**config.mk**
```make
export PLATFORM = asap7
export DESIGN_NAME = cjb_8bit_sl_seq_unit
export DESIGN_NICKNAME = d
export VERILOG_FILES = /design/src/rtl/cjb_alu_pkg.sv /design/src/rtl/cjb_8bit_sl_step_v.sv /design/src/rtl/cjb_8bit_sl_seq_unit.sv
export SDC_FILE = /design/constraint.sdc
export NUM_CORES = 1
export LEC_CHECK = 0
export BUFFER_PORTS_ARGS = -buffer_cell BUFx2_ASAP7_75t_R
export CAP_MARGIN = 20
export CORE_AREA = 1 1 6.5 12
export CORNER = TC
export CTS_CLUSTER_SIZE = 16
export DETAILED_ROUTE_END_ITERATION = 8
export DIE_AREA = 0 0 7.5 13
export SETUP_SLACK_MARGIN = 2.0
export SYNTH_ARGS = -nofsm -noshare
export SYNTH_HDL_FRONTEND = slang
export SYNTH_SLANG_ARGS = --single-unit
```
**constraint.sdc**
```tcl
# times in ps, capacitances in fF
create_clock -name Clock -period 365 [get_ports Clock]
set_input_delay 36.5 -clock Clock [delete_from_list [all_inputs] [get_ports Clock]]
set_output_delay 36.5 -clock Clock [all_outputs]
set_load 0.5 [all_outputs]
```
**src/rtl/cjb_alu_pkg.sv**
```systemverilog
// Shared cjbRISC ALU definitions: shift-unit function selects, CNVZ flag bit
// positions and the sequential shift unit's state encoding.
package cjb_alu_pkg;

    localparam logic [1:0] SL_SHLL = 2'b00;
    localparam logic [1:0] SL_RLC  = 2'b01;
    localparam logic [1:0] SL_SHLA = 2'b10;
    localparam logic [1:0] SL_PASS = 2'b11;

    localparam int CNVZ_C = 3;
    localparam int CNVZ_N = 2;
    localparam int CNVZ_V = 1;
    localparam int CNVZ_Z = 0;

    typedef enum logic [1:0] {
        IDLE  = 2'd0,
        SHIFT = 2'd1,
        DONE  = 2'd2
    } sl_state_t;

endpackage

```
**src/rtl/cjb_8bit_sl_step_v.sv**
```systemverilog
// One left-shift step of the shift unit: SHLL, RLC (rotate through carry) or SHLA.
// Purely combinational, no backpressure; the pass-through select leaves the state unchanged.
module cjb_8bit_sl_step_v
    import cjb_alu_pkg::*;
#(
    parameter int WIDTH = 8
)
(
    input  logic [WIDTH-1:0] work_in,
    input  logic             c_in,
    input  logic             v_in,
    input  logic [1:0]       func_sel,
    output logic [WIDTH-1:0] work_out,
    output logic             c_out,
    output logic             v_out
);

    always_comb begin
        work_out = work_in;
        c_out    = c_in;
        v_out    = v_in;
        if (func_sel != SL_PASS) begin
            work_out = {work_in[WIDTH-2:0], (func_sel == SL_RLC) ? c_in : 1'b0};
            c_out    = work_in[WIDTH-1];
            // Sticky overflow: any step that changes the sign bit sets V.
            if (func_sel == SL_SHLA)
                v_out = v_in | (work_in[WIDTH-1] ^ work_in[WIDTH-2]);
        end
    end

endmodule

```
**src/rtl/cjb_8bit_sl_seq_unit.sv**
```systemverilog
// Multi-cycle shift/rotate-left ALU sub-unit with start/done handshake; K+1 cycles
// Start-to-Done (1 for K=0/pass), Start ignored while busy. CJB_SL_SINGLE_CYCLE_EN: Done always at t+1.
module cjb_8bit_sl_seq_unit
    import cjb_alu_pkg::*;
#(
    parameter int WIDTH = 8,
    parameter int K_W   = 2
)
(
    input  logic             Clock,
    input  logic             Resetn,
    input  logic             Start,
    input  logic [1:0]       Func_Sel,
    input  logic [WIDTH-1:0] Operand_X,
    input  logic [WIDTH-1:0] Operand_Y,
    input  logic [K_W-1:0]   Const_K,
    input  logic             cin,
    output logic             SL_Busy,
    output logic             SL_Done,
    output logic [WIDTH-1:0] SL_Result,
    output logic [3:0]       SL_CNVZ
);

    localparam int MAX_K = (1 << K_W) - 1;

    sl_state_t        state;
    logic [WIDTH-1:0] work;
    logic             c_work;
    logic             v_work;
    logic [1:0]       func_q;
    logic [K_W-1:0]   count;

    logic [WIDTH-1:0] step_work;
    logic             step_c;
    logic             step_v;
    logic [WIDTH-1:0] fin_work;
    logic             fin_c;
    logic             fin_v;
    logic [3:0]       flags;

`ifdef CJB_SL_SINGLE_CYCLE_EN
    localparam logic SINGLE_CYCLE = 1'b1;

    logic [WIDTH-1:0] ch_work [0:MAX_K];
    logic             ch_c    [0:MAX_K];
    logic             ch_v    [0:MAX_K];

    assign ch_work[0] = work;
    assign ch_c[0]    = c_work;
    assign ch_v[0]    = v_work;

    // Stage i holds the state after i steps; count selects the tap, so the
    // whole shift is resolved in the DONE cycle from the latched operands.
    for (genvar i = 0; i < MAX_K; i++) begin : g_chain
        cjb_8bit_sl_step_v #(.WIDTH(WIDTH)) u_step (
            .work_in  (ch_work[i]),
            .c_in     (ch_c[i]),
            .v_in     (ch_v[i]),
            .func_sel (func_q),
            .work_out (ch_work[i+1]),
            .c_out    (ch_c[i+1]),
            .v_out    (ch_v[i+1])
        );
    end

    assign step_work = ch_work[1];
    assign step_c    = ch_c[1];
    assign step_v    = ch_v[1];
    assign fin_work  = ch_work[count];
    assign fin_c     = ch_c[count];
    assign fin_v     = ch_v[count];
`else
    localparam logic SINGLE_CYCLE = 1'b0;

    cjb_8bit_sl_step_v #(.WIDTH(WIDTH)) u_step (
        .work_in  (work),
        .c_in     (c_work),
        .v_in     (v_work),
        .func_sel (func_q),
        .work_out (step_work),
        .c_out    (step_c),
        .v_out    (step_v)
    );

    assign fin_work = work;
    assign fin_c    = c_work;
    assign fin_v    = v_work;
`endif

    always_comb begin
        flags         = '0;
        flags[CNVZ_C] = fin_c;
        flags[CNVZ_N] = fin_work[WIDTH-1];
        flags[CNVZ_V] = fin_v;
        flags[CNVZ_Z] = (fin_work == '0);
    end

    always_ff @(posedge Clock or negedge Resetn) begin
        if (!Resetn) begin
            state     <= IDLE;
            work      <= '0;
            c_work    <= 1'b0;
            v_work    <= 1'b0;
            func_q    <= SL_SHLL;
            count     <= '0;
            SL_Busy   <= 1'b0;
            SL_Done   <= 1'b0;
            SL_Result <= '0;
            SL_CNVZ   <= '0;
        end else begin
            SL_Done <= 1'b0;
            case (state)
                IDLE: begin
                    if (Start) begin
                        // Pass-through rides the same path with zero steps and C=V=0.
                        func_q  <= Func_Sel;
                        work    <= (Func_Sel == SL_PASS) ? Operand_Y : Operand_X;
                        c_work  <= (Func_Sel == SL_PASS) ? 1'b0 : cin;
                        v_work  <= 1'b0;
                        count   <= (Func_Sel == SL_PASS) ? '0 : Const_K;
                        SL_Busy <= 1'b1;
                        if (SINGLE_CYCLE || Const_K == '0 || Func_Sel == SL_PASS)
                            state <= DONE;
                        else
                            state <= SHIFT;
                    end
                end
                SHIFT: begin
                    work   <= step_work;
                    c_work <= step_c;
                    v_work <= step_v;
                    count  <= count - 1'b1;
                    if (count == K_W'(1))
                        state <= DONE;
                end
                DONE: begin
                    SL_Result <= fin_work;
                    SL_CNVZ   <= flags;
                    SL_Done   <= 1'b1;
                    SL_Busy   <= 1'b0;
                    state     <= IDLE;
                end
                default: begin
                    SL_Busy <= 1'b0;
                    state   <= IDLE;
                end
            endcase
        end
    end

endmodule

```
After elaboration in Yosys (flattened, before gate mapping)
Cells that the tools add are included.

word-level totals
  register bits after elaboration = 30
  latch bits = 0
  RAM bits = 0
  ROM bits = 0
  input bits = 24
  output and inout bits = 14
  word-level logic and storage cells = 59
  memories = 0

operators by class
  add/subtract/negate cells = 1
  multiply operators = 0
  divide/modulo/power cells = 0
  order comparisons = 0
  equal/unequal tests = 11
  shift operators = 0
  muxes and demuxes = 23
  bitwise logic cells = 3
  reduce and logical (&&, ||, !) cells = 11

operators by type and width
  cell                 number
  $mux 8               3
  $pmux 8 s2           1
  $mux 2               5
  $mux 1               9
  $logic_not 8->1      1
  $pmux 2 s2           2
  $reduce_and 2->1     4
  $eq 2x1->1 const B   3
  $eq 2x2->1 const B   3
  $ne 2x2->1 const B   3
  $pmux 1 s2           3
  $logic_not 2->1      2
  $ne 2x1->1 const B   2
  $reduce_and 4->1     1
  $reduce_and 3->1     1
  $reduce_bool 2->1    1
  $sub 2x1->2 const B  1
  $logic_or 1x1->1     1
  $not 1->1            1
  $or 1x1->1           1
  $xor 1x1->1          1

Logic depth before layout (Yosys ltp)
Gate-level depths: netlist of run 1.

  depth after elaboration = 5
  gate-level depth with buffers = 7
  depth with buffers taken out = 5

Modules after synthesis
From an unflattened synthesis of run 1, not the netlist that was laid out.

unflattened totals
  cell total of the unflattened synthesis = 183
  area, all modules = 25.355 µm²

by module, submodules not included
  module                instances  cells each  area each (µm²)
  cjb_8bit_sl_seq_unit  1          156         22.730
  cjb_8bit_sl_step_v    1          27          2.624

Worst setup path after synthesis of run 1
Ideal clock, no wire load.

  path type = register -> register
  start point = register state[0]
  end point = register work[6] (netlist: fin_work[6])
  library setup time = 8.5 ps
  arrival = 231.8 ps
  data required time = 356.5 ps
  setup slack = 124.7 ps
  stages on the path, launching flop included = 7
  cells stage by stage = DFFASRHQNx1 BUFx6f OR3x1 OA211x2 BUFx6f OA211x2 AO21x2

between the ends
  cells in the longest elaborated chain, start to end = 3
  elaborated cells between the ends (all ways) = 7
  classes of those cells = eq/ne (3); mux (1); reduce/logical (3)

RTL lines
  item                                                  line                         source
  from (decl)                                           cjb_8bit_sl_seq_unit.sv:26   sl_state_t state;
  from (signal assigned)                                cjb_8bit_sl_seq_unit.sv:100  state <= IDLE;
  from (signal assigned)                                cjb_8bit_sl_seq_unit.sv:123  state <= DONE;
  from (signal assigned)                                cjb_8bit_sl_seq_unit.sv:125  state <= SHIFT;
  $eq 2x1->1 / $logic_not 2->1 (equally long branches)  cjb_8bit_sl_seq_unit.sv:112  case (state)
  $ne 2x1->1 (no line) (tied with other cells)          n/a
  $reduce_and 3->1 (no line)                            n/a
  to (signal assigned)                                  cjb_8bit_sl_seq_unit.sv:117  work <= (Func_Sel == SL_PASS) ? Operand_Y : Operand_X;
  to (signal assigned)                                  cjb_8bit_sl_seq_unit.sv:129  work <= step_work;
  to (decl)                                             cjb_8bit_sl_seq_unit.sv:27   logic [WIDTH-1:0] work;

Parallel ways exist; a longest one is shown, timed or not.
A chain may end at the register's enable or synchronous reset.

Worst setup path in the final report of run 1
  start point = register state[0]
  end point = register v_work (netlist: fin_v)

between the ends
  cells in the longest elaborated chain, start to end = 3
  elaborated cells between the ends (all ways) = 8
  classes of those cells = eq/ne (4); mux (1); reduce/logical (3)

RTL lines
  item                                                  line                         source
  $eq 2x1->1 / $logic_not 2->1 (equally long branches)  cjb_8bit_sl_seq_unit.sv:112
  $ne 2x1->1 (no line) (tied with other cells)          n/a
  $reduce_and 4->1 (no line)                            n/a
  to (signal assigned)                                  cjb_8bit_sl_seq_unit.sv:131  v_work <= step_v;
  to (decl)                                             cjb_8bit_sl_seq_unit.sv:29   logic v_work;

Parallel ways exist; a longest one is shown, timed or not.

==> results.sh, run 1 <==
export IMPL_status="finished, violations left"
export IMPL_violations="hold timing"
export IMPL_ys_seq_area_share_pct=48.4
export IMPL_cts_tree="built"
export IMPL_cp_slowest_cell="DFFASRHQNx1"
export IMPL_wl_m2_um=142
export IMPL_die_x_um=7.50
export IMPL_maxUsedRoutingLayer="M5"
export IMPL_row_count=40
export IMPL_yosysTopAreaCellShare_pct=48.4
export IMPL_antenna_left=0
export IMPL_clk_pin_slew_ps=20
export IMPL_critPathBufInv=1
export IMPL_cts_sinks=29
export IMPL_hold_violations=3
export IMPL_wirelength_um=457
export IMPL_synth_largest_area_cell="DFFASRHQNx1"
export IMPL_cts_hold_buffers=0
export IMPL_dr_pass1_iters=2
export IMPL_clk_latency_ps=54
export IMPL_period_share_pct=76.4
export IMPL_start_kind="flop"
export IMPL_seqPwrFrac_pct=38.5
export IMPL_relSlewSlack_pct=58.2
export IMPL_pin_count=38
export IMPL_leakage_nw=17.1
export IMPL_drive_gt1_share_pct=33.2
export IMPL_synth_top_flop_cell="DFFASRHQNx1"
export IMPL_finalSetupViolCount=0
export IMPL_avgViaCountPerCell=5.44
export IMPL_synth_warnings=1
export IMPL_dr_wl_m3_um=255
export IMPL_intPower_mw=0.326
export IMPL_postPlaceCellArea_um2=28.2
export IMPL_floorplan_die_height_um=13
export IMPL_synth_area_um2=22.7
export IMPL_hold_slack_ps=-3.91
export IMPL_async_reset_ff_share_pct=100
export IMPL_critPathKind="flop to flop"
export IMPL_start_util_pct=38.6
export IMPL_power_switching_mw=0.182
export IMPL_synthCells=161
export IMPL_maxCapViolCount=0
export IMPL_grt_pass1_wl_um=745
export IMPL_p_comb_share_pct=48.4
export IMPL_max_stage_delay_ps=88
export IMPL_port_buffers=37
export IMPL_worst_pin_slew_ps=134
export IMPL_vias=1649
export IMPL_grt_max_degree=30
export IMPL_htree_levels=2
export IMPL_crit_chain="INVx1 > NAND2x1 > OR4x1 > AOI21x1"
export IMPL_cts_resized=0
export IMPL_clkPwrFrac_pct=13.1
export IMPL_cts_made_buffers=5
export IMPL_endpoint_kind="flop"
export IMPL_synth_seq_cells=29
export IMPL_diodes=0
export IMPL_core_area_um2=58.9
export IMPL_worst_ep_arrival_time_ps=313
export IMPL_final_design_area_no_fill_um2=28.9
export IMPL_fin_ws_ps=86.2
export IMPL_syn_avg_cell_area_um2=0.141
export IMPL_power_density_nw_per_um2=17600
export IMPL_cp_top_family="simple AND/OR/NAND/NOR gates"
export IMPL_ys_types=26
export IMPL_cp_max_fo=12
export IMPL_grtUsageTotal_pct=6.09
export IMPL_nets=248
export IMPL_max_freq_mhz=3590
export IMPL_overflow=0
export IMPL_setup_tns_ps=0
export IMPL_remaining_drc_errors=0
export IMPL_finalWorstPathRequiredPeriod_ps=279
export IMPL_hpwl_um=371
export IMPL_peakVddDrop_uv=6030
export IMPL_dpl_worst_slack_ps=84.2
export IMPL_root_buffer="BUFx4"
export IMPL_required_ps=399
export IMPL_routedWlPerCell_um=1.51
export IMPL_area_growth_pct=27.2
export IMPL_clock_path_buffers=2
export IMPL_dr_first_iter_drc_count=33
export IMPL_r2r_slack_ps=86
export IMPL_gp_congestion=0.509
export IMPL_m4_length_um=35
export IMPL_rsz0062_at_grt="no"
export IMPL_drv_slew=0
export IMPL_post_cts_setup_buffers=0
export IMPL_dieArea_um2=97.5
export IMPL_swShare_pct=35.8
export IMPL_hold_path_class="input pin to async pin"
export IMPL_fin_skew_ps=3.87
export IMPL_synthTopCellsByArea="DFFASRHQNx1, OA21x2, INVx1"
export IMPL_grt_pass1_vias=1620
[state kept, by name, indices dropped and copies added (netlist names)]
name	flops
func_q	2
SL_Result	7
SL_CNVZ	4
fin_v	1
state	2
fin_work	8
c_work	1
SL_Busy	1
SL_Done	1
count	2
[power by group through the flow]
stage / sequential (mW) / combinational (mW) / clock (mW)
2_1_floorplan: 0.189 / 0.214 / 0
3_3_place_gp: 0.198 / 0.246 / 0
3_5_place_dp: 0.199 / 0.247 / 0
4_1_cts: 0.196 / 0.248 / 0.0677
5_1_grt: 0.199 / 0.260 / 0.0707
6_report: 0.196 / 0.246 / 0.0664
[through the flow]
stage               cells  total power [mW]  util [%]
floorplan             189             0.404         -
global placement      297             0.444      47.9
detailed placement    297             0.446      47.9
CTS                   303             0.512      49.1
global route          303             0.531      49.1
finish                303             0.507      49.1
[cell usage in the layout, fill, tap and decap left out, drive strengths merged]
cell type	Yosys	final
AO221	7	7
AOI21	2	2
OAI21	2	2
OA21	13	13
AND3	10	10
AO22	1	1
TIEHI	1	29
AOI211	1	1
INV	29	29
AOI22	3	3
AND4	2	2
AO32	2	2
OR2	1	1
BUF	12	46
NOR2	3	3
AND2	1	1
OR4	1	1
OA211	9	9
XNOR2	1	1
NAND2	7	7
AO21	13	13
DFFASRHQN	29	29
OR3	11	11
[kinds of logic after synthesis]
| logic type | Yosys count | share of synthesized area (%) |
|---|---|---|
| AO/OA/AOI/OAI | 53 | 26.5 |
| XOR/XNOR | 1 | 0.706 |
| AND/OR/NAND/NOR | 36 | 14.0 |
| flip-flops | 29 | 48.4 |
| buffers and inverters | 41 | 10.2 |
| other | 1 | 0.192 |
[path summary, 6_finish.rpt]
kind	from	cells after the start	end
setup / recovery	state[0]	4	fin_v
hold / removal	Resetn	1	fin_work[0]
setup reg to reg	state[0]	4	fin_v
hold reg to reg	fin_v	1	fin_v
max in group asynchronous	Resetn	1	SL_CNVZ[2]
min in group Clock	cin	3	c_work
[routing by layer]
layer | GRT usage [%] | vias up
M4 | 2.83 | 25
M1 | - | 647
M5 | 2.93 | 0
M6 | 0 | 0
M3 | 14.1 | 85
M2 | 9.70 | 892
M7 | 0 | -
[Yosys cell counts, types with 3 or more instances]
cell          n
DFFASRHQNx1  29
INVx1        29
OA21x2       13
AO21x1       11
OR3x1        11
AND3x1       10
OA211x2       9
BUFx2         8
AO221x1       7
NAND2x1       7
AOI22x1       3
NOR2x1        3
[layout make-up]
class	instances	area, um^2
Clock buffer	6	0.714
Sequential cell	29	11.0
Fill cell	340	30.0
Multi-Input combinational cell	90	9.37
Tie cell	29	1.27
Inverter	29	1.27
Timing Repair Buffer	40	2.96
Tap cell	80	2.33
No activity file was read; power rests on OpenSTA's default activity.
==> run 2: changes to the inputs <==
==> constraint.sdc (replaced) <==
# times in ps, capacitances in fF
create_clock -name Clock -period 270 [get_ports Clock]
set_input_delay 27 -clock Clock [delete_from_list [all_inputs] [get_ports Clock]]
set_output_delay 27 -clock Clock [all_outputs]
set_load 0.5 [all_outputs]
==> run 2 against run 1 <==
Net effect:
- global-route usage fell by 0.19 points
- sequential share of layout area decreased by 0.70 points
- the flow now finishes without violations
- critical endpoint is now fin_work[6]
- critical path depth unchanged
- core utilization is 0.92 points higher
- worst setup slack got worse by 58 ps
- critical path type unchanged
- register-to-register slack lost 58 ps
- routed wire length decreased by 4.2%
- worst hold slack improved by 7.7 ps
==> results.sh, run 2 (synthesis gave the netlist of run 1 again) <==
export IMPL_hold_path_class="input pin to flop"
export IMPL_grt_pass1_wl_um=726
export IMPL_start_kind="flop"
export IMPL_gp_congestion=0.508
export IMPL_power_switching_mw=0.246
export IMPL_totalPowerFinal_mw=0.696
export IMPL_period_share_pct=89.7
export IMPL_rsz0062_at_grt="no"
export IMPL_dr_first_iter_drc_count=43
export IMPL_remaining_drc_errors=0
export IMPL_final_design_area_no_fill_um2=29.5
export IMPL_clk_latency_ps=53
export IMPL_hold_violations=0
export IMPL_relSlewSlack_pct=59.7
export IMPL_dr_pass1_iters=2
export IMPL_finalSetupViolCount=0
export IMPL_postPlaceCellArea_um2=28.5
export IMPL_port_buffers=37
export IMPL_floorplan_die_height_um=13
export IMPL_overflow=0
export IMPL_largest_reg_flops=8
export IMPL_antenna_left=0
export IMPL_cts_tree="built"
export IMPL_power_density_nw_per_um2=23600
export IMPL_endpoint_kind="flop"
export IMPL_fin_skew_ps=3.10
export IMPL_setup_tns_ps=0
export IMPL_cts_made_buffers=5
export IMPL_final_common_cell="BUFx2"
export IMPL_dieArea_um2=97.5
export IMPL_die_x_um=7.50
export IMPL_hpwl_um=357
export IMPL_pin_count=38
export IMPL_seqPwrFrac_pct=37.4
export IMPL_htree_levels=2
export IMPL_worst_pin_slew_ps=129
export IMPL_clock_path_buffers=2
export IMPL_vias=1663
export IMPL_p_comb_share_pct=49.6
export IMPL_critPathKind="flop to flop"
export IMPL_drive_gt1_share_pct=35.2
export IMPL_avgViaCountPerCell=5.36
export IMPL_finalWorstPathRequiredPeriod_ps=242
export IMPL_max_freq_mhz=4130
export IMPL_maxCapViolCount=0
export IMPL_worst_ep_arrival_time_ps=291
export IMPL_intPower_mw=0.450
export IMPL_cp_max_fo=10
export IMPL_grtUsageTotal_pct=5.90
export IMPL_core_area_um2=58.9
export IMPL_grt_pass1_vias=1617
export IMPL_post_route_util_pct=50.0
export IMPL_routedWlPerCell_um=1.41
export IMPL_peakVddDrop_uv=9640
export IMPL_required_ps=318
export IMPL_start_util_pct=38.6
export IMPL_grt_max_degree=30
export IMPL_cts_resized=0
export IMPL_drv_slew=0
export IMPL_root_buffer="BUFx4"
export IMPL_wirelength_um=438
export IMPL_status="completed"
export IMPL_area_growth_pct=29.6
export IMPL_row_count=40
export IMPL_diodes=0
export IMPL_layout_common_cells="BUFx2, DFFASRHQNx1, TIEHIx1, INVx1, OA21x2"
export IMPL_fill_cells=358
export IMPL_swShare_pct=35.4
export IMPL_cts_sinks=29
export IMPL_clk_pin_slew_ps=19
export IMPL_clkPwrFrac_pct=13.0
export IMPL_leakage_nw=17.7
export IMPL_nets=254
run 2: metal layers:
layer  GRT usage (%)  part of all wire [%]  vias to the layer above  wire length (um)
M7                 0                     0                        -                 0
M6                 0                     0                        0                 0
M5              2.76                   5.0                        0                22
M4              2.83                   8.0                       22                35
M3              13.4                    56                       84               244
M2              9.68                    31                      897               135
M1                 -                     -                      660                 -
run 2: worst paths after layout:
| kind | startpoint | endpoint | slack (ps) | depth (start not counted) |
|---|---|---|---|---|
| worst min-delay path | Start | state[0] | 4 | 2 |
| worst min register to register | fin_v | fin_v | 61 | 1 |
| worst max register to register | func_q[1] | fin_work[6] | 28 | 4 |
| max in group asynchronous | Resetn | SL_CNVZ[1] | 234 | 2 |
| worst max-delay path | func_q[1] | fin_work[6] | 28 | 4 |
| min in group asynchronous | Resetn | fin_work[0] | 8 | 2 |
run 2: final cells by class:
class | count | area, um^2 | share of cell area [%]
tap | 80 | 2.33 | 7.92
clock buffer | 7 | 0.758 | 2.57
multi-input combinational | 90 | 9.37 | 31.8
inverter | 29 | 1.27 | 4.31
timing repair buffer | 46 | 3.46 | 11.7
sequential | 29 | 11.0 | 37.3
tie | 29 | 1.27 | 4.31
run 2: repair_timing:
item                      CTS  global route
hold buffers                2             0
hold endpoints to repair   30             0
setup buffers               0             0
run 2: critical path, stage by stage (launching register included):
cell	delay (ps)
DFFASRHQNx1	74
OR3x1	40
OA211x2	52
OA211x2	45
AO21x2	25
run 2: stage by stage:
step	std cells	worst slack (ps)	hold WS [ps]
floorplan	189	29.7	5.84
global placement	301	33.4	53.5
detailed placement	301	31.0	54.1
CTS	310	28.4	3.07
global route	310	22.3	2.39
finish	310	27.8	3.76
run 2: power groups by stage:
stage	sequential (mW)	combinational [mW]	clock (mW)
final	0.261	0.345	0.0904
after global routing	0.265	0.367	0.0951
after CTS	0.262	0.348	0.0911
after detailed placement	0.265	0.347	0
after global placement	0.264	0.346	0
after floorplan	0.256	0.290	0
==> run 3: changes to the inputs <==
--- a/config.mk
+++ b/config.mk
@@ -7,11 +7,11 @@
 export LEC_CHECK = 0
 export BUFFER_PORTS_ARGS = -buffer_cell BUFx2_ASAP7_75t_R
 export CAP_MARGIN = 20
-export CORE_AREA = 1 1 6.5 12
+export CORE_AREA = 0.5 0.5 6 11.5
 export CORNER = TC
 export CTS_CLUSTER_SIZE = 16
 export DETAILED_ROUTE_END_ITERATION = 8
-export DIE_AREA = 0 0 7.5 13
+export DIE_AREA = 0 0 6.5 12
 export SETUP_SLACK_MARGIN = 2.0
 export SYNTH_ARGS = -nofsm -noshare
 export SYNTH_HDL_FRONTEND = slang
==> run 3 against run 2 <==
Net effect:
- clock power rose by 1%
- worst setup slack better by 1.7 ps
- non-clock buffer count unchanged
- critical path depth stayed put
- power grew 0.21%
- routed wire length down 2.1%
- clock-buffer cell count unchanged
- die area down 20%
- clock skew hardly changed
- register-to-register slack gained 2 ps
- first-iteration DRC count is 7.0% lower
- final area is the same
- critical path type unchanged
==> results.sh, run 3 (synthesis gave the netlist of run 1 again) <==
export IMPL_critPathKind="flop to flop"
export IMPL_avgViaCountPerCell=5.35
export IMPL_max_freq_mhz=4160
export IMPL_vias=1658
export IMPL_required_ps=319
export IMPL_root_buffer="BUFx4"
export IMPL_finalSetupViolCount=0
export IMPL_core_area_um2=58.9
export IMPL_crit_path_end="fin_work[7]"
export IMPL_setup_tns_ps=0
export IMPL_worst_ep_arrival_time_ps=289
export IMPL_overflow=0
export IMPL_port_buffers=37
export IMPL_cp_startpoint="func_q[1]"
export IMPL_fin_skew_ps=3.06
export IMPL_leakage_nw=17.7
export IMPL_area_growth_pct=29.6
export IMPL_layout_common_cells="BUFx2, DFFASRHQNx1, TIEHIx1, INVx1, OA21x2"
export IMPL_worstHoldStart="Start"
export IMPL_r2r_start="func_q[1]"
export IMPL_peakVddDrop_uv=8220
export IMPL_wirelength_um=429
export IMPL_reg2reg_to="fin_work[7]"
export IMPL_crit_chain="OR3x1 > OA211x2 > OA211x2 > AO21x2"
export IMPL_start_util_pct=38.6
export IMPL_clock_path_buffers=2
export IMPL_final_common_cell="BUFx2"
export IMPL_rr_worst_depth=4
export IMPL_cts_sinks=29
export IMPL_cp_max_fo=10
export IMPL_status="completed"
export IMPL_grt_pass1_wl_um=707
export IMPL_nets=254
export IMPL_cp_slowest_cell="DFFASRHQNx1"
export IMPL_floorplan_die_height_um=12
export IMPL_period_share_pct=89.0
export IMPL_grtUsageTotal_pct=7.30
export IMPL_relSlewSlack_pct=58.4
export IMPL_diodes=0
export IMPL_finalWorstPathRequiredPeriod_ps=240
export IMPL_cts_tree="built"
export IMPL_hold_path_class="input pin to flop"
export IMPL_crit_top_cell="OA211x2"
export IMPL_power_density_nw_per_um2=23700
export IMPL_clk_latency_ps=54
export IMPL_endpoint_kind="flop"
export IMPL_hold_violations=0
export IMPL_drv_slew=0
export IMPL_worst_pin_slew_ps=133
export IMPL_totalPowerFinal_mw=0.698
export IMPL_hpwl_um=338
export IMPL_rsz0062_at_grt="no"
export IMPL_routedWlPerCell_um=1.38
export IMPL_cts_resized=0
export IMPL_largest_reg_flops=8
export IMPL_gp_congestion=0.513
export IMPL_row_count=40
export IMPL_remaining_drc_errors=0
export IMPL_dr_first_iter_drc_count=40
export IMPL_grt_pass1_vias=1613
export IMPL_pin_count=38
export IMPL_maxCapViolCount=0
export IMPL_htree_levels=2
export IMPL_m4_length_um=17
export IMPL_place_inst=301
export IMPL_antenna_left=0
export IMPL_max_stage_delay_ps=74
export IMPL_stdcell_count=310
export IMPL_wl_m2_um=144
export IMPL_dr_wl_m3_um=248
export IMPL_cts_made_buffers=5
export IMPL_die_x_um=6.50
export IMPL_drive_gt1_share_pct=35.2
export IMPL_dieArea_um2=78.0
export IMPL_start_kind="flop"
export IMPL_clk_pin_slew_ps=19
export IMPL_grt_max_degree=30
export IMPL_dr_pass1_iters=3
export IMPL_r2r_slack_ps=30
-- run 3: cell counts in the layout (fill, tap and decap cells not counted) --
No cell type changed its count.
-- run 3: worst max-delay path, delay by kind of cell, from the launching register on --
family           cells  cell delay, ps
AND/OR/NAND/NOR      1              40
AO/OA/AOI/OAI        3             120
flip-flops           1              74
-- run 3: report_power, final --
part           total, mW  internal (mW)  switching [mW]
clock network     0.0915         0.0493          0.0422
registers          0.261          0.219          0.0419
logic              0.346          0.182           0.164
-- run 3: cell type report --
cell class	instances	area, um^2
Clock buffer	7	0.758
Fill cell	350	29.5
Inverter	29	1.27
Multi-Input combinational cell	90	9.37
Sequential cell	29	11.0
Tap cell	80	2.33
Tie cell	29	1.27
Timing Repair Buffer	46	3.46
-- run 3: worst min-delay path by stage --
stage / endpoint / slack, ps / depth (start not counted)
6_report: state[0] / 4 / 2
5_1_grt: state[0] / 3 / 2
4_1_cts: state[0] / 3 / 2
3_5_place_dp: func_q[0] / 53 / 1
3_3_place_gp: func_q[0] / 54 / 1
2_1_floorplan: SL_Busy / 6 / 0
-- run 3: per-layer routing --
| metal | track usage (%) | share of wire, % | vias up |
|---|---|---|---|
| M7 | 0 | 0 | - |
| M6 | 0 | 0 | 0 |
| M5 | 3.86 | 4.4 | 0 |
| M4 | 1.68 | 4.0 | 23 |
| M3 | 16.3 | 58 | 66 |
| M2 | 13.4 | 34 | 909 |
| M1 | - | - | 660 |
-- run 3: stage by stage --
stage	cell area (um^2)	hold WS [ps]	utilization (%)	setup WS, ps
2_1_floorplan	24.0	5.84	-	29.7
3_3_place_gp	28.5	53.5	48.5	32.9
3_5_place_dp	28.5	52.8	48.5	31.5
4_1_cts	29.5	3.17	50.0	29.5
5_1_grt	29.5	2.96	50.0	22.1
6_report	29.5	3.65	50.0	29.6
-- run 3: repair_timing --
item / CTS / global route
hold endpoints to repair: 30 / 0
setup buffers: 0 / 0
hold buffers: 2 / 0
